Note: the PDK is modified. The flow below ran on IHP SG13G2 with a modified .lib file, in which the cells' delays, pin capacitances and power were randomly rescaled. The results are therefore not those of the original IHP SG13G2. The other PDK files (.lef, .gds, wire RC) are unchanged.

File: src/rtl/vector_pkg.sv
// Shared types and constants for the vector lane sequencer and its ALU slice.
package vector_pkg;

  localparam int LANES  = 4;
  localparam int LANE_W = 8;
  localparam int OP_W   = 5;
  localparam int VEC_W  = LANES * LANE_W;
  localparam int CNT_W  = $clog2(LANES);

  localparam logic [OP_W-1:0] OP_ADD = 5'b01010;

  typedef enum logic [1:0] {
    IDLE,
    ISSUE,
    DONE
  } seq_state_t;

  // Request as captured at acceptance; held for the whole ISSUE phase.
  typedef struct packed {
    logic [OP_W-1:0]  op;
    logic [VEC_W-1:0] r;
    logic [VEC_W-1:0] s;
  } vec_req_t;

  function automatic logic [LANE_W-1:0] lane_sel(
    input logic [VEC_W-1:0] v,
    input logic [CNT_W-1:0] idx
  );
    return v[idx*LANE_W +: LANE_W];
  endfunction

endpackage

File: src/rtl/vector_lane_sequencer.sv
// Purpose: serialises a 4-lane vector op onto an 8-bit ALU slice, lane 0 first, and repacks the result.
// Latency: 4 cycles from accept to out_valid; one accept per 6 cycles minimum.
// Backpressure: in_ready only in IDLE; out_y/out_valid hold while out_ready is low.
module vector_lane_sequencer
  import vector_pkg::*;
(
  input  logic              clk,
  input  logic              rst_n,
  input  logic              in_valid,
  output logic              in_ready,
  input  logic [OP_W-1:0]   in_op,
  input  logic [VEC_W-1:0]  in_r,
  input  logic [VEC_W-1:0]  in_s,
  output logic [LANE_W-1:0] alu_r,
  output logic [LANE_W-1:0] alu_s,
  output logic [OP_W-1:0]   alu_op,
  input  logic [LANE_W-1:0] alu_y,
  output logic              out_valid,
  input  logic              out_ready,
  output logic [VEC_W-1:0]  out_y,
  output logic              busy
);

  seq_state_t       state_q;
  seq_state_t       state_d;
  logic [CNT_W-1:0] lane_cnt_q;
  vec_req_t         req_q;
  logic [VEC_W-1:0] res_q;
  logic             last_lane;

  assign last_lane = (lane_cnt_q == CNT_W'(LANES - 1));

  always_ff @(posedge clk or negedge rst_n) begin
    if (!rst_n) begin
      state_q <= IDLE;
    end else begin
      state_q <= state_d;
    end
  end

  // Outputs decode only registered state, so reset forces them low immediately.
  always_comb begin
    state_d   = state_q;
    in_ready  = 1'b0;
    out_valid = 1'b0;
    busy      = 1'b0;
    alu_r     = '0;
    alu_s     = '0;
    alu_op    = '0;
    case (state_q)
      IDLE: begin
        in_ready = 1'b1;
        if (in_valid) begin
          state_d = ISSUE;
        end
      end
      ISSUE: begin
        busy   = 1'b1;
        alu_r  = lane_sel(req_q.r, lane_cnt_q);
        alu_s  = lane_sel(req_q.s, lane_cnt_q);
        alu_op = req_q.op;
        if (last_lane) begin
          state_d = DONE;
        end
      end
      DONE: begin
        busy      = 1'b1;
        out_valid = 1'b1;
        if (out_ready) begin
          state_d = IDLE;
        end
      end
      default: begin
        state_d = IDLE;
      end
    endcase
  end

  // Lane counter parks on the last lane when ISSUE ends; cleared at the next accept.
  always_ff @(posedge clk or negedge rst_n) begin
    if (!rst_n) begin
      req_q      <= '0;
      lane_cnt_q <= '0;
      res_q      <= '0;
    end else if (state_q == IDLE && in_valid) begin
      req_q.op   <= in_op;
      req_q.r    <= in_r;
      req_q.s    <= in_s;
      lane_cnt_q <= '0;
    end else if (state_q == ISSUE) begin
      res_q[lane_cnt_q*LANE_W +: LANE_W] <= alu_y;
      if (!last_lane) begin
        lane_cnt_q <= lane_cnt_q + 1'b1;
      end
    end
  end

  assign out_y = res_q;

endmodule

File: config.mk
export PLATFORM = ihp-sg13g2
export DESIGN_NAME = vector_lane_sequencer
export DESIGN_NICKNAME = d
export VERILOG_FILES = /design/src/rtl/vector_pkg.sv /design/src/rtl/vector_lane_sequencer.sv
export SDC_FILE = /design/constraint.sdc
export NUM_CORES = 1
export LEC_CHECK = 0
export BUFFER_PORTS_ARGS = -buffer_cell sg13g2_buf_2
export CORE_MARGIN = 20
export CORE_UTILIZATION = 51
export CTS_BUF_LIST = sg13g2_buf_2 sg13g2_buf_4 sg13g2_buf_8
export CTS_CLUSTER_DIAMETER = 150
export DETAILED_ROUTE_END_ITERATION = 7
export LIB_FILES = /design/modified/sg13g2_stdcell_typ_1p20V_25C.lib
export PLACE_DENSITY = 0.78
export SETUP_SLACK_MARGIN = 0.4
export SLEW_MARGIN = 40
export SYNTH_ARGS = -nofsm -noshare
export SYNTH_HDL_FRONTEND = slang
export SYNTH_SLANG_ARGS = --single-unit
File: constraint.sdc
create_clock -name clk -period 1.15 [get_ports clk]
set_clock_uncertainty 0.05 [all_clocks]
set_input_delay 0.0575 -clock clk [delete_from_list [all_inputs] [get_ports clk]]
set_output_delay 0.0575 -clock clk [all_outputs]
set_load 0.02 [all_outputs]
File: ihp-sg13g2_excerpts/config.mk
# From ihp-sg13g2/config.mk (excerpt)
# A value set with ?= is a default, which the design's own settings replace.
export DONT_USE_CELLS += \
sg13g2_lgcp_1 \
sg13g2_sighold \
sg13g2_slgcp_1 \
sg13g2_dfrbp_2
export CORE_MARGIN ?= 17.5
export PLACE_DENSITY ?= 0.65
export MIN_ROUTING_LAYER    ?= Metal2
export MAX_ROUTING_LAYER    ?= Metal5
File: ihp-sg13g2_excerpts/tech.lef
# From ihp-sg13g2/lef/sg13g2_tech.lef (excerpt)
LAYER Metal1
  TYPE ROUTING ;
  DIRECTION HORIZONTAL ;
  PITCH 0.42 ;
  WIDTH 0.16 ;
END Metal1
LAYER Metal2
  TYPE ROUTING ;
  DIRECTION VERTICAL ;
  PITCH 0.48 ;
  WIDTH 0.20 ;
END Metal2
LAYER Metal3
  TYPE ROUTING ;
  DIRECTION HORIZONTAL ;
  PITCH 0.42 ;
  WIDTH 0.20 ;
END Metal3
LAYER Metal4
  TYPE ROUTING ;
  DIRECTION VERTICAL ;
  PITCH 0.48 ;
  WIDTH 0.20 ;
END Metal4
LAYER Metal5
  TYPE ROUTING ;
  DIRECTION HORIZONTAL ;
  PITCH 0.42 ;
  WIDTH 0.20 ;
END Metal5
# From ihp-sg13g2/lef/sg13g2_stdcell.lef (excerpt)
SITE CoreSite
  CLASS CORE ;
  SIZE 0.48 BY 3.78 ;
END CoreSite
File: ihp-sg13g2_excerpts/setRC.tcl
# From ihp-sg13g2/setRC.tcl (excerpt)
# kohm/um and pF/um, for estimates until the routed wires are extracted.
set_layer_rc -layer Metal2 -resistance 2.53519E-03 -capacitance 1.69121E-04
set_layer_rc -layer Metal3 -resistance 1.54329E-03 -capacitance 1.82832E-04
set_layer_rc -layer Metal4 -resistance 6.31424E-04 -capacitance 1.66454E-04
set_layer_rc -layer Metal5 -resistance 6.84051E-04 -capacitance 8.57431E-05
set_wire_rc -signal -resistance 2.07259E-03 -capacitance 1.73072E-04
set_wire_rc -clock -resistance 2.48603E-03 -capacitance 1.44812E-04
File: ihp-sg13g2_excerpts/modified/cells.lib
/* modified .lib (not the original values) */
/* An excerpt, not the whole library; the values are the modified ones that the flow read. Cells:
   for some kinds of gate, the type with the most total area after synthesis of run 1. Some cells of
   the worst setup path after synthesis of run 1 are included. Delay tables are given for some arcs
   of that path, cut to the rows and columns near its slews and loads. Where several tables fit an
   arc's edges, the slowest sets its delay; tables that set no delay on this path are left out. The
   other tables are samples, cut to their first index points. Other cells, attributes and tables are
   omitted. */
/* /design/modified/sg13g2_stdcell_typ_1p20V_25C.lib (modified) */
library (sg13g2_stdcell_typ_1p20V_25C) {
  delay_model : table_lookup;
  capacitive_load_unit (1,pf);
  leakage_power_unit : "1pW";
  time_unit : "1ns";
  voltage_unit : "1V";
  input_threshold_pct_fall : 50;
  input_threshold_pct_rise : 50;
  nom_voltage : 1.2;
  output_threshold_pct_fall : 50;
  output_threshold_pct_rise : 50;
  slew_lower_threshold_pct_fall : 20;
  slew_lower_threshold_pct_rise : 20;
  slew_upper_threshold_pct_fall : 80;
  slew_upper_threshold_pct_rise : 80;
  power_lut_template (POWER_7x7ds1) {
    variable_1 : input_transition_time;
    variable_2 : total_output_net_capacitance;
  }
  lu_table_template (TIMING_DELAY_7x7ds1) {
    variable_1 : input_net_transition;
    variable_2 : total_output_net_capacitance;
  }
  power_lut_template (passive_POWER_7x1ds1) {
    variable_1 : input_transition_time;
  }
  cell (sg13g2_a21oi_1) {
    area : 9.072;
    cell_leakage_power : 169.426;
    pin (Y) {
      direction : "output";
      function : "!((A1*A2)+B1)";
      timing () {
        related_pin : "A1";
        timing_sense : negative_unate;
        timing_type : combinational;
        cell_rise (TIMING_DELAY_7x7ds1) {
          index_1 ("0.0186, 0.0966, 0.174");
          index_2 ("0.001, 0.0234, 0.039");
          values ( \
            "0.0379973, 0.144749, 0.217676", \
            "0.0588447, 0.171041, 0.244311", \
            "0.0702566, 0.193146, 0.267349" \
          );
        }
      }
    }
    pin (A1) {
      direction : "input";
      capacitance : 0.00355643;
    }
    pin (A2) {
      direction : "input";
      capacitance : 0.0035984;
    }
    pin (B1) {
      direction : "input";
      capacitance : 0.00339638;
    }
  }
  cell (sg13g2_and2_1) {
    area : 9.072;
    cell_leakage_power : 272.468;
    pin (X) {
      direction : "output";
      function : "(A*B)";
      timing () {
        related_pin : "B";
        timing_sense : positive_unate;
        timing_type : combinational;
        cell_rise (TIMING_DELAY_7x7ds1) {
          index_1 ("0.174, 0.3294");
          index_2 ("0.001, 0.0234");
          values ( \
            "0.0847734, 0.133646", \
            "0.105752, 0.156366" \
          );
        }
      }
    }
    pin (A) {
      direction : "input";
      capacitance : 0.00244086;
    }
    pin (B) {
      direction : "input";
      capacitance : 0.00243468;
    }
  }
  cell (sg13g2_buf_8) {
    area : 23.5872;
    cell_leakage_power : 1142.94;
    pin (X) {
      direction : "output";
      function : "A";
      timing () {
        related_pin : "A";
        timing_sense : positive_unate;
        timing_type : combinational;
        cell_rise (TIMING_DELAY_7x7ds1) {
          index_1 ("0.0186, 0.0966");
          index_2 ("0.001, 0.1872");
          values ( \
            "0.0430202, 0.0991075", \
            "0.0721324, 0.129125" \
          );
        }
      }
      internal_power () {
        related_pin : "A";
        rise_power (POWER_7x7ds1) {
          index_1 ("0.0186, 0.0966, 0.174");
          index_2 ("0.001, 0.1872, 0.312");
          values ( \
            "0.0225127, 0.0250874, 0.0252176", \
            "0.0220692, 0.0238508, 0.0244669", \
            "0.0223463, 0.0234779, 0.0236186" \
          );
        }
      }
    }
    pin (A) {
      direction : "input";
      capacitance : 0.00882275;
    }
  }
  cell (sg13g2_dfrbpq_1) {
    area : 48.9888;
    cell_leakage_power : 990.401;
    pin (Q) {
      direction : "output";
      function : "IQ";
      timing () {
        related_pin : "CLK";
        timing_sense : non_unate;
        timing_type : rising_edge;
        cell_fall (TIMING_DELAY_7x7ds1) {
          index_1 ("0.0186, 0.0966");
          index_2 ("0.001, 0.0234, 0.039");
          values ( \
            "0.120342, 0.163112, 0.19011", \
            "0.149677, 0.192545, 0.21965" \
          );
        }
      }
    }
    pin (CLK) {
      direction : "input";
      capacitance : 0.00238192;
      internal_power () {
        rise_power (passive_POWER_7x1ds1) {
          index_1 ("0.0186, 0.0966, 0.174");
          values ( \
            "0.00596527, 0.00575667, 0.00577093" \
          );
        }
      }
    }
    pin (D) {
      direction : "input";
      capacitance : 0.00122087;
    }
    pin (RESET_B) {
      direction : "input";
      capacitance : 0.00437453;
    }
    ff (IQ,IQN) {
      clear : "RESET_B'";
      clocked_on : "CLK";
      next_state : "D";
    }
  }
  cell (sg13g2_inv_1) {
    area : 5.4432;
    cell_leakage_power : 112.776;
    pin (Y) {
      direction : "output";
      function : "!(A)";
      timing () {
        related_pin : "A";
        timing_sense : negative_unate;
        timing_type : combinational;
        cell_rise (TIMING_DELAY_7x7ds1) {
          index_1 ("0.0186, 0.0966");
          index_2 ("0.001, 0.0234");
          values ( \
            "0.0123388, 0.0509381", \
            "0.0239, 0.0764274" \
          );
        }
      }
    }
    pin (A) {
      direction : "input";
      capacitance : 0.00309685;
    }
  }
  cell (sg13g2_mux2_1) {
    area : 18.144;
    cell_leakage_power : 325.167;
    pin (X) {
      direction : "output";
      function : "(!S*A0)+(S*A1)";
      timing () {
        related_pin : "S";
        timing_sense : negative_unate;
        timing_type : combinational;
        when : "(A0 * !A1)";
        cell_fall (TIMING_DELAY_7x7ds1) {
          index_1 ("0.0186, 0.0966");
          index_2 ("0.001, 0.0234, 0.039");
          values ( \
            "0.0831642, 0.12281, 0.144487", \
            "0.103195, 0.142798, 0.164548" \
          );
        }
      }
      internal_power () {
        related_pin : "S";
        rise_power (POWER_7x7ds1) {
          index_1 ("0.0186, 0.0966, 0.174");
          index_2 ("0.001, 0.0234, 0.039");
          values ( \
            "0.00798756, 0.00832249, 0.00834669", \
            "0.00790718, 0.00822512, 0.00827651", \
            "0.00787972, 0.00813536, 0.00818957" \
          );
        }
      }
    }
    pin (A0) {
      direction : "input";
      capacitance : 0.00219663;
    }
    pin (A1) {
      direction : "input";
      capacitance : 0.00227884;
    }
    pin (S) {
      direction : "input";
      capacitance : 0.00398974;
    }
  }
  cell (sg13g2_nand2b_1) {
    area : 9.072;
    cell_leakage_power : 168.49;
    pin (Y) {
      direction : "output";
      function : "!(!A_N*B)";
      timing () {
        related_pin : "A_N";
        timing_sense : positive_unate;
        timing_type : combinational;
        cell_rise (TIMING_DELAY_7x7ds1) {
          index_1 ("0.0186, 0.0966, 0.174");
          index_2 ("0.001, 0.0234");
          values ( \
            "0.030733, 0.0693622", \
            "0.0504102, 0.0893762", \
            "0.0628202, 0.102143" \
          );
        }
      }
    }
    pin (A_N) {
      direction : "input";
      capacitance : 0.00215249;
    }
    pin (B) {
      direction : "input";
      capacitance : 0.00290436;
    }
  }
  cell (sg13g2_nor2_1) {
    area : 7.2576;
    cell_leakage_power : 172.481;
    pin (Y) {
      direction : "output";
      function : "!(A+B)";
      timing () {
        related_pin : "A";
        timing_sense : negative_unate;
        timing_type : combinational;
        cell_rise (TIMING_DELAY_7x7ds1) {
          index_1 ("0.0186, 0.0966");
          index_2 ("0.001, 0.0234, 0.039");
          values ( \
            "0.0364947, 0.150438, 0.228546", \
            "0.0570812, 0.177515, 0.255885" \
          );
        }
      }
    }
    pin (A) {
      direction : "input";
      capacitance : 0.00270621;
    }
    pin (B) {
      direction : "input";
      capacitance : 0.00259796;
    }
  }
  cell (sg13g2_o21ai_1) {
    area : 9.072;
    cell_leakage_power : 165.898;
    pin (Y) {
      direction : "output";
      function : "!((A1+A2)*B1)";
      timing () {
        related_pin : "A1";
        timing_sense : negative_unate;
        timing_type : combinational;
        cell_rise (TIMING_DELAY_7x7ds1) {
          index_1 ("0.0186, 0.0966");
          index_2 ("0.001, 0.0234, 0.039");
          values ( \
            "0.0347576, 0.116286, 0.172112", \
            "0.0495811, 0.133137, 0.189109" \
          );
        }
      }
    }
    pin (A1) {
      direction : "input";
      capacitance : 0.00384357;
    }
    pin (A2) {
      direction : "input";
      capacitance : 0.00380828;
    }
    pin (B1) {
      direction : "input";
      capacitance : 0.00365898;
    }
  }
  cell (sg13g2_or2_1) {
    area : 9.072;
    cell_leakage_power : 167.747;
    pin (X) {
      direction : "output";
      function : "(A+B)";
      timing () {
        related_pin : "A";
        timing_sense : positive_unate;
        timing_type : combinational;
        cell_rise (TIMING_DELAY_7x7ds1) {
          index_1 ("0.0186, 0.0966");
          index_2 ("0.001, 0.0234");
          values ( \
            "0.0411477, 0.0893089", \
            "0.0682772, 0.11682" \
          );
        }
      }
    }
    pin (A) {
      direction : "input";
      capacitance : 0.00274031;
    }
    pin (B) {
      direction : "input";
      capacitance : 0.0025498;
    }
  }
}
Results with the modified .lib:
# Word-level counts from Yosys, hierarchy flattened
# Cells that the tools add are included.
[totals] input_bits=81 wordCells=41 ff_bits=105 out_inout_bits=56
[classes] reduce_logical=7 n_addsub=2 mux=14 n_shift=4 bitwise=1 n_eq_ne=7
[op_table] cell="$shiftx A32 B6 Y8" n=2
[op_table] cell="$neg A5 Y34" n=1
[op_table] cell="$shift A8 B34 Y32 const A" n=1
[op_table] cell="$shiftx A8 B34 Y32" n=1
[op_table] cell="$bwmux W32" n=1
[op_table] cell="$mux W8" n=2
[op_table] cell="$mux W2" n=6
[op_table] cell="$ne A2 B2 Y1 const B" n=3
[op_table] cell="$pmux W2 S3" n=1
[op_table] cell="$mux W5" n=1
[op_table] cell="$eq A2 B2 Y1 const B" n=2
[op_table] cell="$reduce_and A2 Y1" n=2
[op_table] cell="$mux W1" n=3
[op_table] cell="$reduce_and A3 Y1" n=1
[op_table] cell="$add A2 B1 Y2 const B" n=1
[op_table] cell="$eq A2 B1 Y1 const B" n=1
[op_table] cell="$logic_not A2 Y1" n=1
[op_table] cell="$ne A2 B1 Y1 const B" n=1
[op_table] cell="$reduce_bool A2 Y1" n=1
[op_table] cell="$reduce_or A2 Y1" n=1
[op_table] cell="$logic_and A1 B1 Y1" n=1
[op_table] cell="$not A1 Y1" n=1

# Longest topological paths before layout
# Gate-level depths: netlist of run 1.
[depth] depth_word=4 depth_mapped=5 mapped_depth_nobuf=3

# Worst setup path before layout of run 1
# No wires, ideal clock.
[synth_timing] path_type="register -> register" startpoint="register state_q[1]" endpoint="register req_q[0] (netlist bit)" setup_ns=0.091 n_path_buf=2 slack_ns=0.379 period_less_slack_ns=0.771 arrival_ns=0.630 t_required_ns=1.009 stages_incl_launch_ff=6 path_cell_list="dfrbpq_1 nor2_1 and2_1 buf_8 buf_8 mux2_1"
[synth_via] elab_chain_cells=2
[synth_rtl] element="start: declaration" line="vector_lane_sequencer.sv:24" text="seq_state_t state_q;"
[synth_rtl] element="start signal: assignment" line="vector_lane_sequencer.sv:37" text="state_q <= state_d;"
[synth_rtl] element="$logic_not A2 Y1" line="vector_lane_sequencer.sv:85" text="end else if (state_q == IDLE && in_valid) begin"
[synth_rtl] element="$logic_and A1 B1 Y1" line="vector_lane_sequencer.sv:85"
[synth_rtl] element="end: declaration" line="vector_lane_sequencer.sv:27" text="vec_req_t req_q;"
# No other way between the ends.
# A chain may end at the register's enable or synchronous reset.

# Worst setup path in the final report of run 1
[layout_timing] startpoint="register state_q[0]" endpoint="output alu_s[4]"
[layout_via] elab_chain_cells=2
[layout_rtl] element="$eq A2 B1 Y1" line="vector_lane_sequencer.sv:50" text="case (state_q)"
[layout_rtl] element="$mux W8" line="vector_lane_sequencer.sv:50"
[layout_rtl] element="end: declaration" line="vector_lane_sequencer.sv:15" text="output logic [LANE_W-1:0] alu_s,"
# No other way between the ends.

# Cells and area after synthesis of run 1, for the excerpt's cell types
[synth_cell_usage] cell="dfrbpq_1" n=105 area_um2=5143.8
[synth_cell_usage] cell="mux2_1" n=117 area_um2=2122.8
[synth_cell_usage] cell="buf_8" n=9 area_um2=212.3
[synth_cell_usage] cell="and2_1" n=22 area_um2=199.6
[synth_cell_usage] cell="nand2b_1" n=19 area_um2=172.4
[synth_cell_usage] cell="a21oi_1" n=17 area_um2=154.2
[synth_cell_usage] cell="o21ai_1" n=17 area_um2=154.2
[synth_cell_usage] cell="nor2_1" n=3 area_um2=21.8
[synth_cell_usage] cell="or2_1" n=2 area_um2=18.1
[synth_cell_usage] cell="inv_1" n=2 area_um2=10.9
[synth_cell_usage] cell="types not in the excerpt (8)" n=22 area_um2=232.2
[synth_cell_usage] cell="all cells" n=335 area_um2=8442.4

# Slew, load and delay along the worst setup path after synthesis of run 1
# No wires, ideal clock.
[synth_path_start] path_type="register -> register" launch_clock_arrival_ns=0.0000
[synth_path_arcs] cell="dfrbpq_1" arc="CLK to Q" edge_in_out="rise to fall" in_slew_ns=0.0000 fanout=5 output_load_pF=0.0153 cell_delay_ns=0.1406
[synth_path_arcs] cell="nor2_1" arc="A to Y" edge_in_out="fall to rise" in_slew_ns=0.0432 fanout=3 output_load_pF=0.0255 cell_delay_ns=0.1693
[synth_path_arcs] cell="and2_1" arc="B to X" edge_in_out="rise to rise" in_slew_ns=0.1952 fanout=1 output_load_pF=0.0090 cell_delay_ns=0.1051
[synth_path_arcs] cell="buf_8" arc="A to X" edge_in_out="rise to rise" in_slew_ns=0.0366 fanout=7 output_load_pF=0.0628 cell_delay_ns=0.0684
[synth_path_arcs] cell="buf_8" arc="A to X" edge_in_out="rise to rise" in_slew_ns=0.0346 fanout=10 output_load_pF=0.0403 cell_delay_ns=0.0608
[synth_path_arcs] cell="mux2_1" arc="S to X" edge_in_out="rise to fall" in_slew_ns=0.0262 fanout=1 output_load_pF=0.0012 cell_delay_ns=0.0855
[synth_capture] arrival_ns=0.6298 t_required_ns=1.0087 slack_ns=0.3789

Results with the modified .lib:
==> results.json, run 1 <==
{
  "cpPeakStageDelay_ns": 0.15,
  "cp-end-kind": "primary output",
  "vias": 3671,
  "tightest_slew_ns": 0.170,
  "synth_area_leaders": "dfrbpq_1, mux2_1, buf_8",
  "fp.dieW_um": 169,
  "wl_mm": 19.7,
  "io_pins": 137,
  "n_antenna_cell": 0,
  "required_ns": 1.04,
  "cp-start-kind": "register",
  "drt_first_pass_iters": 4,
  "holdWs_ns": 0.157,
  "finalSetupTns_ns": 0,
  "powerDensity_nw_per_um2": 968,
  "synthFlopType": "dfrbpq_1",
  "path_class": "reg2out",
  "synth_common_cells": "mux2_1, dfrbpq_1, and2_1",
  "cts.clk_slew.worst_paths_ns": 0.03,
  "gp_congestion": 0.571,
  "cts_tree": "built",
  "synth.most_common_cell": "mux2_1",
  "syn-cell-area_sq_um": 8440,
  "violations": "fanout limit",
  "core_region_area_sq_um": 16000,
  "syn_to_final_growth_pct": 48.1,
  "numCtsBuffers": 17,
  "finalHoldViolations": 0,
  "grtUsageTotal_pct": 9.15,
  "vdd_drop_max_mv": 8.76,
  "postSynthNetCount": 416,
  "maxCapViolations": 0,
  "synth_seq_cells": 105,
  "root_buffer": "buf_4",
  "setup_viol_count_final": 0,
  "yosysTopAreaCell": "dfrbpq_1",
  "arrival_ns": 0.83,
  "dp.cells": 497,
  "period_minus_slack_ns": 0.942,
  "grt_overflow": 0,
  "grt_pass1_wl_mm": 28.9,
  "crit_buf_inv": 3,
  "slowest_stage": "dfrbpq_2",
  "grt_antenna_before_repair": 0,
  "start_util_pct": 52.8,
  "design.die.area_sq_um": 28400,
  "synth_top_area_share_pct": 60.9,
  "syn_inst": 335,
  "ant_nets": 0,
  "die_height_um": 169,
  "drcViolationCount": 0,
  "hold_path_class": "in2reg",
  "cts_buffer_depth": 2,
  "clock-sinks": 105,
  "critical_path.cell_chain": "nor2b_2 -> nand2b_1 -> buf_8 -> buf_16 -> o21ai_1 -> buf_2",
  "metal2_length_mm": 10.8,
  "period_share_pct": 81.9,
  "nets": 707,
  "wl_per_cell_um": 31.3,
  "cp_top_family": "buffers and inverters",
  "wl_metal3_mm": 8.51,
  "clk_latency_ns": 0.25,
  "io_buffers": 136,
  "place_hpwl_mm": 13.3,
  "drive_above_1_share_pct": 33.3,
  "ys.warnings.count": 1,
  "leakagePower_nw": 666,
  "rows": 33,
  "finalPower_mw": 12.1,
  "maxSlewViolCount": 0,
  "viasPerCell": 5.82,
  "dr_wl_metal4_um": 441,
  "drtIter0Drc": 138,
  "grt_pass1_vias": 3907,
  "drv_fanout": 1,
  "rsz0062_at_grt": "true",
  "syn_area_per_cell_sq_um": 25.2,
  "grt_max_degree": 17,
  "htree_levels": 4,
  "synth.distinct_cells": 18,
  "max_freq_mhz": 1060,
  "maxSlewHeadroom_pct": 93.2,
  "ys_seq_area_share_pct": 60.9,
  "status": "complete, but fails checks",
  "taps": 0,
  "final-instance-count-excl-fill": 631,
  "fin_util_pct": 78.2,
  "worstPathMaxFanout": 6
}
==> power by group <==
| part | internal (mW) | switching, mW |
|---|---|---|
| Sequential | 4.06 | 0.657 |
| Combinational | 3.05 | 2.79 |
| Clock | 0.707 | 0.833 |
==> cell usage in the layout (no fill, tap or decap) <==
| cell type | n |
|---|---|
| buf_2 | 146 |
| and2_2 | 2 |
| inv_2 | 1 |
| buf_16 | 12 |
| nor2_2 | 1 |
| dlygate4sd3_1 | 80 |
| buf_8 | 35 |
| nand3_1 | 2 |
| buf_1 | 37 |
| buf_4 | 8 |
| o21ai_1 | 17 |
| mux2_1 | 117 |
| inv_1 | 1 |
| dfrbpq_1 | 101 |
| a21oi_1 | 17 |
| nand2_1 | 1 |
| dfrbpq_2 | 4 |
| nor2_1 | 2 |
| nand2b_1 | 19 |
| and3_1 | 2 |
| and2_1 | 20 |
| or2_1 | 2 |
| nand3b_1 | 3 |
| nor2b_2 | 1 |
==> layer usage <==
metal	vias to the layer above	GRT usage (%)	share of wire, %
Metal1	1850	-	-
Metal2	1746	23.5	55
Metal3	75	14.1	43
Metal4	0	0.193	2.2
Metal5	-	0	0
==> cell type report <==
type,count,area (sq um)
Sequential cell,105,5150
Clock buffer,24,455
Timing Repair Buffer,294,3930
Inverter,2,12.7
Multi-Input combinational cell,206,2950
Fill cell,545,3490
==> worst min-delay path, cell delays in order <==
cell,delay (ns)
dlygate4sd3_1,0.26
buf_2,0.05
mux2_1,0.04
==> state kept, by name (all words and copies together), names as in the netlist <==
register    count
state_q         2
lane_cnt_q      2
req_q          69
out_y          32
==> through the flow <==
step / cell area [sq um] / setup WS (ns)
2_1_floorplan: 8450 / 0.452
3_3_place_gp: 9700 / 0.256
5_1_grt: 12500 / 0.150
4_1_cts: 11900 / 0.212
6_report: 12500 / 0.208
3_5_place_dp: 9700 / 0.211
==> what timing repair did <==
action | CTS | global route
endpoints found under the setup margin | 103 | 114
hold endpoints to repair | 108 | 0
setup buffers | 17 | 13
pin swaps | 3 | 16
hold buffers | 80 | 0
resized for setup | 54 | 45
==> cells by family (layout without fill, tap and decap cells) <==
group	after synthesis	after routing	synth area share, %
flip-flops	105	105	60.9
buffers and inverters	24	320	4.19
AO/OA/AOI/OAI	34	34	3.65
AND/OR/NAND/NOR	55	55	6.08
multiplexers	117	117	25.1
==> path summary, 6_finish.rpt <==
check / slack (ns) / from / cells after the start / end
max: 0.21 / state_q[0]$_DFFE_PN0P_ / 6 / alu_s[4]
min: 0.16 / in_s[26] / 3 / req_q[26]$_DFFE_PN0P_
max reg2reg: 0.28 / state_q[0]$_DFFE_PN0P_ / 8 / req_q[6]$_DFFE_PN0P_
min reg2reg: 0.17 / req_q[65]$_DFFE_PN0P_ / 1 / req_q[65]$_DFFE_PN0P_
max in group asynchronous: 0.44 / rst_n / 4 / req_q[53]$_DFFE_PN0P_
min in group asynchronous: 0.22 / rst_n / 2 / req_q[6]$_DFFE_PN0P_
No activity file was read; power rests on OpenSTA's default activity.
==> run 2: changes to the inputs <==
==> constraint.sdc (replaced) <==
create_clock -name clk -period 0.88 [get_ports clk]
set_clock_uncertainty 0.05 [all_clocks]
set_input_delay 0.044 -clock clk [delete_from_list [all_inputs] [get_ports clk]]
set_output_delay 0.044 -clock clk [all_outputs]
set_load 0.02 [all_outputs]
Results with the modified .lib:
==> run 2 against run 1 <==
The flow finishes with violations (fanout limit, setup timing); final area rose by 7.4%; die area unchanged; critical endpoint is now alu_r[3]; flip-flop and latch count is the same; via count grew 5.1%; clock power increased by 42%; combinational power is 52% higher; largest cell class unchanged; hold slack worse by 0.098 ns.
==> results.json, run 2 (synthesis results as in run 1) <==
{
  "final_area_sq_um": 13400,
  "n_antenna_cell": 0,
  "core_region_area_sq_um": 16000,
  "critical_path.cell_chain": "buf_1 -> nand3b_1 -> buf_4 -> buf_8 -> nand2b_1 -> o21ai_1 -> buf_2",
  "start_util_pct": 52.8,
  "setup_viol_count_final": 20,
  "violations": "fanout limit, setup timing",
  "fp.dieW_um": 169,
  "clock-sinks": 105,
  "top_register": "req_q",
  "r2r_slack_ns": 0.05,
  "final_common_cell": "buf_2",
  "ant_nets": 0,
  "worstPathMaxFanout": 7,
  "largest_reg_flops": 69,
  "path_class": "reg2out",
  "placed_area_sq_um": 9780,
  "io_pins": 137,
  "required_ns": 0.79,
  "tightest_slew_ns": 0.185,
  "dp.cells": 499,
  "maxSlewViolCount": 0,
  "period_share_pct": 103,
  "drcViolationCount": 0,
  "gp_congestion": 0.562,
  "leakagePower_nw": 601,
  "hold_path_class": "in2async",
  "rows": 33,
  "finalHoldViolations": 0,
  "root_buffer": "buf_4",
  "final-instance-count-excl-fill": 671,
  "max_freq_mhz": 1110,
  "cts.clk_slew.worst_paths_ns": 0.03,
  "die_height_um": 169,
  "design.die.area_sq_um": 28400,
  "grtUsageTotal_pct": 10.2,
  "grt_pass1_wl_mm": 31.6,
  "drv_fanout": 1,
  "numCtsBuffers": 17,
  "nets": 739,
  "drive_above_1_share_pct": 39.5,
  "grt_overflow": 0,
  "cts_tree": "built",
  "wl_mm": 22.3,
  "status": "complete, but fails checks",
  "cp-end-kind": "primary output",
  "io_buffers": 136,
  "clk_latency_ns": 0.25,
  "slowest_stage": "dfrbpq_2",
  "cpPeakStageDelay_ns": 0.15,
  "vdd_drop_max_mv": 12.1,
  "powerDensity_nw_per_um2": 1300,
  "viasPerCell": 5.75,
  "grt_max_degree": 17,
  "place_hpwl_mm": 12.8,
  "dr_wl_metal4_um": 913,
  "place_ws_ns": 0.0705,
  "maxSlewHeadroom_pct": 92.6,
  "grt_pass1_vias": 4014,
  "period_minus_slack_ns": 0.904,
  "n_fill_cell": 455,
  "taps": 0,
  "maxCapViolations": 0,
  "rsz0062_at_grt": "true",
  "worst_slack_ns": -0.0236,
  "grt_antenna_before_repair": 0,
  "final_cell_mix": "buf_2, mux2_1, dlygate4sd3_1",
  "arrival_ns": 0.81,
  "drt_first_pass_iters": 4,
  "wl_per_cell_um": 33.2,
  "syn_to_final_growth_pct": 59.0,
  "vias": 3859,
  "wl_metal3_mm": 8.30,
  "htree_levels": 4,
  "cts_buffer_depth": 2,
  "cp-start-kind": "register",
  "metal2_length_mm": 13.1,
  "drtIter0Drc": 217
}
==> run 2: area by class of cell <==
class,count,area [sq um],area share (%)
clock buffer,32,528,3.93
inverter,2,12.7,0.0946
multi-input combinational,206,2980,22.2
sequential,105,5210,38.8
timing repair buffer,326,4700,35.0
==> run 2: where the power goes <==
group	internal, mW	switching (mW)	total (mW)
Clock	1.03	1.16	2.19
Sequential	5.38	1.06	6.45
Combinational	4.84	4.03	8.87
Total	11.3	6.25	17.5
==> run 2: path summary, 6_finish.rpt <==
| path | startpoint | endpoint | cells after the start |
|---|---|---|---|
| worst max-delay path | state_q[0]$_DFFE_PN0P_ | alu_r[3] | 7 |
| worst min-delay path | rst_n | req_q[36]$_DFFE_PN0P_ | 2 |
| worst max register to register | state_q[0]$_DFFE_PN0P_ | out_y[25]$_DFFE_PN0P_ | 7 |
| worst min register to register | req_q[26]$_DFFE_PN0P_ | req_q[26]$_DFFE_PN0P_ | 1 |
| max in group asynchronous | rst_n | out_y[18]$_DFFE_PN0P_ | 3 |
| min in group clk | in_valid | req_q[28]$_DFFE_PN0P_ | 5 |
==> run 2: metal layers <==
metal	global-route usage, %	up-vias	part of all wire [%]
Metal1	-	1922	-
Metal3	13.5	119	37
Metal2	28.8	1815	59
Metal5	0	-	0.031
Metal4	0.498	3	4.1
==> run 2: timing repair <==
item	in CTS	in global routing
hold buffers	81	0
setup buffers	49	10
endpoints found under the hold margin	105	0
endpoints found under the setup margin	160	161
cloned	0	0
pin swaps	3	2
gates resized for setup	150	18
==> run 2: worst max-delay path, delay by kind of cell, from the launching register on <==
kind / cells / cell delay, ns
buffers and inverters: 4 / 0.27
DFF: 1 / 0.15
and+or+nand+nor: 2 / 0.11
AOI/OAI and AO/OA: 1 / 0.03
==> run 2: stage by stage <==
stage                     total power [mW]  util, %  TNS [ns]  hold WS, ns
after floorplan                       10.4        -         0       0.0697
after global placement                12.0     61.2         0        0.123
after detailed placement              12.2     61.2         0        0.123
after CTS                             16.6     82.4    -0.452       0.0383
after global routing                  18.4     84.0     -1.22       0.0371
final                                 17.5     84.0    -0.265       0.0588
==> run 3: changes to the inputs <==
--- a/config.mk
+++ b/config.mk
@@ -7,12 +7,13 @@
 export LEC_CHECK = 0
 export BUFFER_PORTS_ARGS = -buffer_cell sg13g2_buf_2
 export CORE_MARGIN = 20
-export CORE_UTILIZATION = 51
+export CORE_UTILIZATION = 33
 export CTS_BUF_LIST = sg13g2_buf_2 sg13g2_buf_4 sg13g2_buf_8
 export CTS_CLUSTER_DIAMETER = 150
 export DETAILED_ROUTE_END_ITERATION = 7
 export LIB_FILES = /design/modified/sg13g2_stdcell_typ_1p20V_25C.lib
-export PLACE_DENSITY = 0.78
+export MAX_ROUTING_LAYER = Metal4
+export PLACE_DENSITY = 0.54
 export SETUP_SLACK_MARGIN = 0.4
 export SLEW_MARGIN = 40
 export SYNTH_ARGS = -nofsm -noshare
Results with the modified .lib:
==> run 3 against run 2 <==
Wire length is 12% lower; register-to-register slack worse by 0.02 ns; clock power is 6% lower; clock-buffer cell count is 8 lower; the run ends with fanout limit unresolved; final area is 0.41% lower; cell count is 0.89% lower; worst setup slack better by 0.051 ns; hold slack better by 0.0075 ns; first-iteration DRC count is 58% lower; critical path type is now reg2reg; maximum frequency is 6.0% higher; critical path depth is 5 higher.
==> results.json, run 3 (synthesis results as in run 1) <==
{
  "status": "complete, but fails checks",
  "violations": "fanout limit",
  "place_ws_ns": 0.0673,
  "period_share_pct": 96.9,
  "grt_antenna_before_repair": 0,
  "setup_viol_count_final": 0,
  "maxSlewHeadroom_pct": 93.6,
  "place_hpwl_mm": 14.0,
  "clk_latency_ns": 0.17,
  "grt_pass1_wl_mm": 28.9,
  "cts_tree": "built",
  "nets": 741,
  "reg2reg_from": "state_q[0]$_DFFE_PN0P_",
  "gp_congestion": 0.671,
  "hold_path_class": "in2async",
  "io_pins": 137,
  "worstPathMaxFanout": 3,
  "p_comb_share_pct": 50.6,
  "rows": 41,
  "worst_slack_ns": 0.0272,
  "n_antenna_cell": 0,
  "fp.dieW_um": 200,
  "grtUsageTotal_pct": 9.17,
  "leakagePower_nw": 1660,
  "final_cell_mix": "buf_2, mux2_1, dlygate4sd3_1",
  "maxCapViolations": 0,
  "largest_reg_flops": 69,
  "required_ns": 0.92,
  "numCtsBuffers": 17,
  "root_buffer": "buf_8",
  "p_clk_share_pct": 12.2,
  "start_util_pct": 34.2,
  "final_common_cell": "buf_2",
  "cp-end-kind": "register",
  "r2r-end": "state_q[0]$_DFFE_PN0P_",
  "period_minus_slack_ns": 0.853,
  "switchingPower_mw": 5.74,
  "ant_nets": 0,
  "powerDensity_nw_per_um2": 1270,
  "rr_worst_depth": 12,
  "cp-start-kind": "register",
  "drv_fanout": 1,
  "syn_to_final_growth_pct": 58.3,
  "grt_max_degree": 17,
  "fin_util_pct": 54.1,
  "htree_levels": 4,
  "drcViolationCount": 0,
  "wl_metal3_mm": 8.86,
  "dr_wl_metal4_um": 92,
  "metal2_length_mm": 10.6,
  "viasPerCell": 5.20,
  "taps": 0,
  "core_region_area_sq_um": 24700,
  "vias": 3457,
  "tightest_slew_ns": 0.161,
  "clock-sinks": 105,
  "die_height_um": 200,
  "path_class": "reg2reg",
  "wl_per_cell_um": 29.4,
  "wl_mm": 19.5,
  "max_freq_mhz": 1170,
  "rsz0062_at_grt": "true",
  "swShare_pct": 33.9,
  "maxSlewViolCount": 0,
  "design.die.area_sq_um": 40000,
  "finalHoldViolations": 0,
  "cts.clk_slew.worst_paths_ns": 0.02,
  "grt_pass1_vias": 3946,
  "drt_first_pass_iters": 4,
  "sequentialPowerShare_pct": 37.2,
  "drtIter0Drc": 92,
  "vdd_drop_max_mv": 16.8,
  "cts_buffer_depth": 2,
  "grt_overflow": 0,
  "r2r_slack_ns": 0.03,
  "p_int_mw": 11.2,
  "top_register": "req_q",
  "arrival_ns": 0.89,
  "io_buffers": 136,
  "drive_above_1_share_pct": 39.8
}
## run 3: changes by cell type in the layout (fill, tap and decap cells not counted), sizes merged
cell and delta:
dlygate4sd3 -2, buf -4
## run 3: routing by layer
layer   up-vias  track usage [%]  share of wire (%)
Metal1     1918                -                  -
Metal2     1519             16.2                 54
Metal3       20             10.9                 45
Metal4        0                0               0.47
Metal5        -                -                  0
## run 3: cell type report
| type | instances | area [sq um] |
|---|---|---|
| repair buffers | 328 | 4690 |
| fillers | 1256 | 11300 |
| flip-flops and latches | 105 | 5200 |
| inverters | 2 | 14.5 |
| multi-input cells | 206 | 3000 |
| clock buffers | 24 | 464 |
## run 3: worst max-delay path, stage by stage, from the launching register on
cell and delay, ns:
dfrbpq_2 0.15, buf_2 0.06, buf_1 0.05, buf_2 0.06
buf_2 0.06, buf_1 0.04, buf_1 0.05, buf_1 0.05
buf_1 0.05, buf_2 0.06, nand3_1 0.04, o21ai_1 0.03
nor2_2 0.03
## run 3: what timing repair did
item,4_1_cts,5_1_grt
hold buffers,79,0
endpoints found under the setup margin,161,161
endpoints found under the hold margin,104,0
pin swaps,3,7
setup buffers,45,11
resized for setup,129,39
## run 3: power groups by stage
stage / logic, mW / registers (mW) / clock network, mW
after floorplan: 4.17 / 6.25 / 0
after global placement: 6.19 / 6.09 / 0
after detailed placement: 6.24 / 6.12 / 0
after CTS: 7.96 / 6.29 / 2.10
after global routing: 9.28 / 6.50 / 2.26
final: 8.56 / 6.30 / 2.06
## run 3: how the worst max path moves through the flow
stage / from / endpoint / cells past startpoint
after floorplan: state_q[0]$_DFFE_PN0P_ / req_q[0]$_DFFE_PN0P_ / 5
after global placement: state_q[0]$_DFFE_PN0P_ / req_q[26]$_DFFE_PN0P_ / 5
after detailed placement: state_q[0]$_DFFE_PN0P_ / req_q[3]$_DFFE_PN0P_ / 5
after CTS: state_q[0]$_DFFE_PN0P_ / alu_r[7] / 5
after global routing: state_q[0]$_DFFE_PN0P_ / state_q[0]$_DFFE_PN0P_ / 12
final: state_q[0]$_DFFE_PN0P_ / state_q[0]$_DFFE_PN0P_ / 12
## run 3: metrics by stage
stage | power [mW] | instance area [sq um] | hold WS [ns] | std cells | TNS, ns
after floorplan | 10.4 | 8530 | 0.0697 | 335 | 0
after global placement | 12.3 | 9860 | 0.122 | 506 | 0
after detailed placement | 12.4 | 9860 | 0.123 | 506 | 0
after CTS | 16.3 | 13000 | 0.0495 | 654 | 0
after global routing | 18.0 | 13400 | 0.0571 | 665 | -0.00336
final | 16.9 | 13400 | 0.0664 | 665 | 0
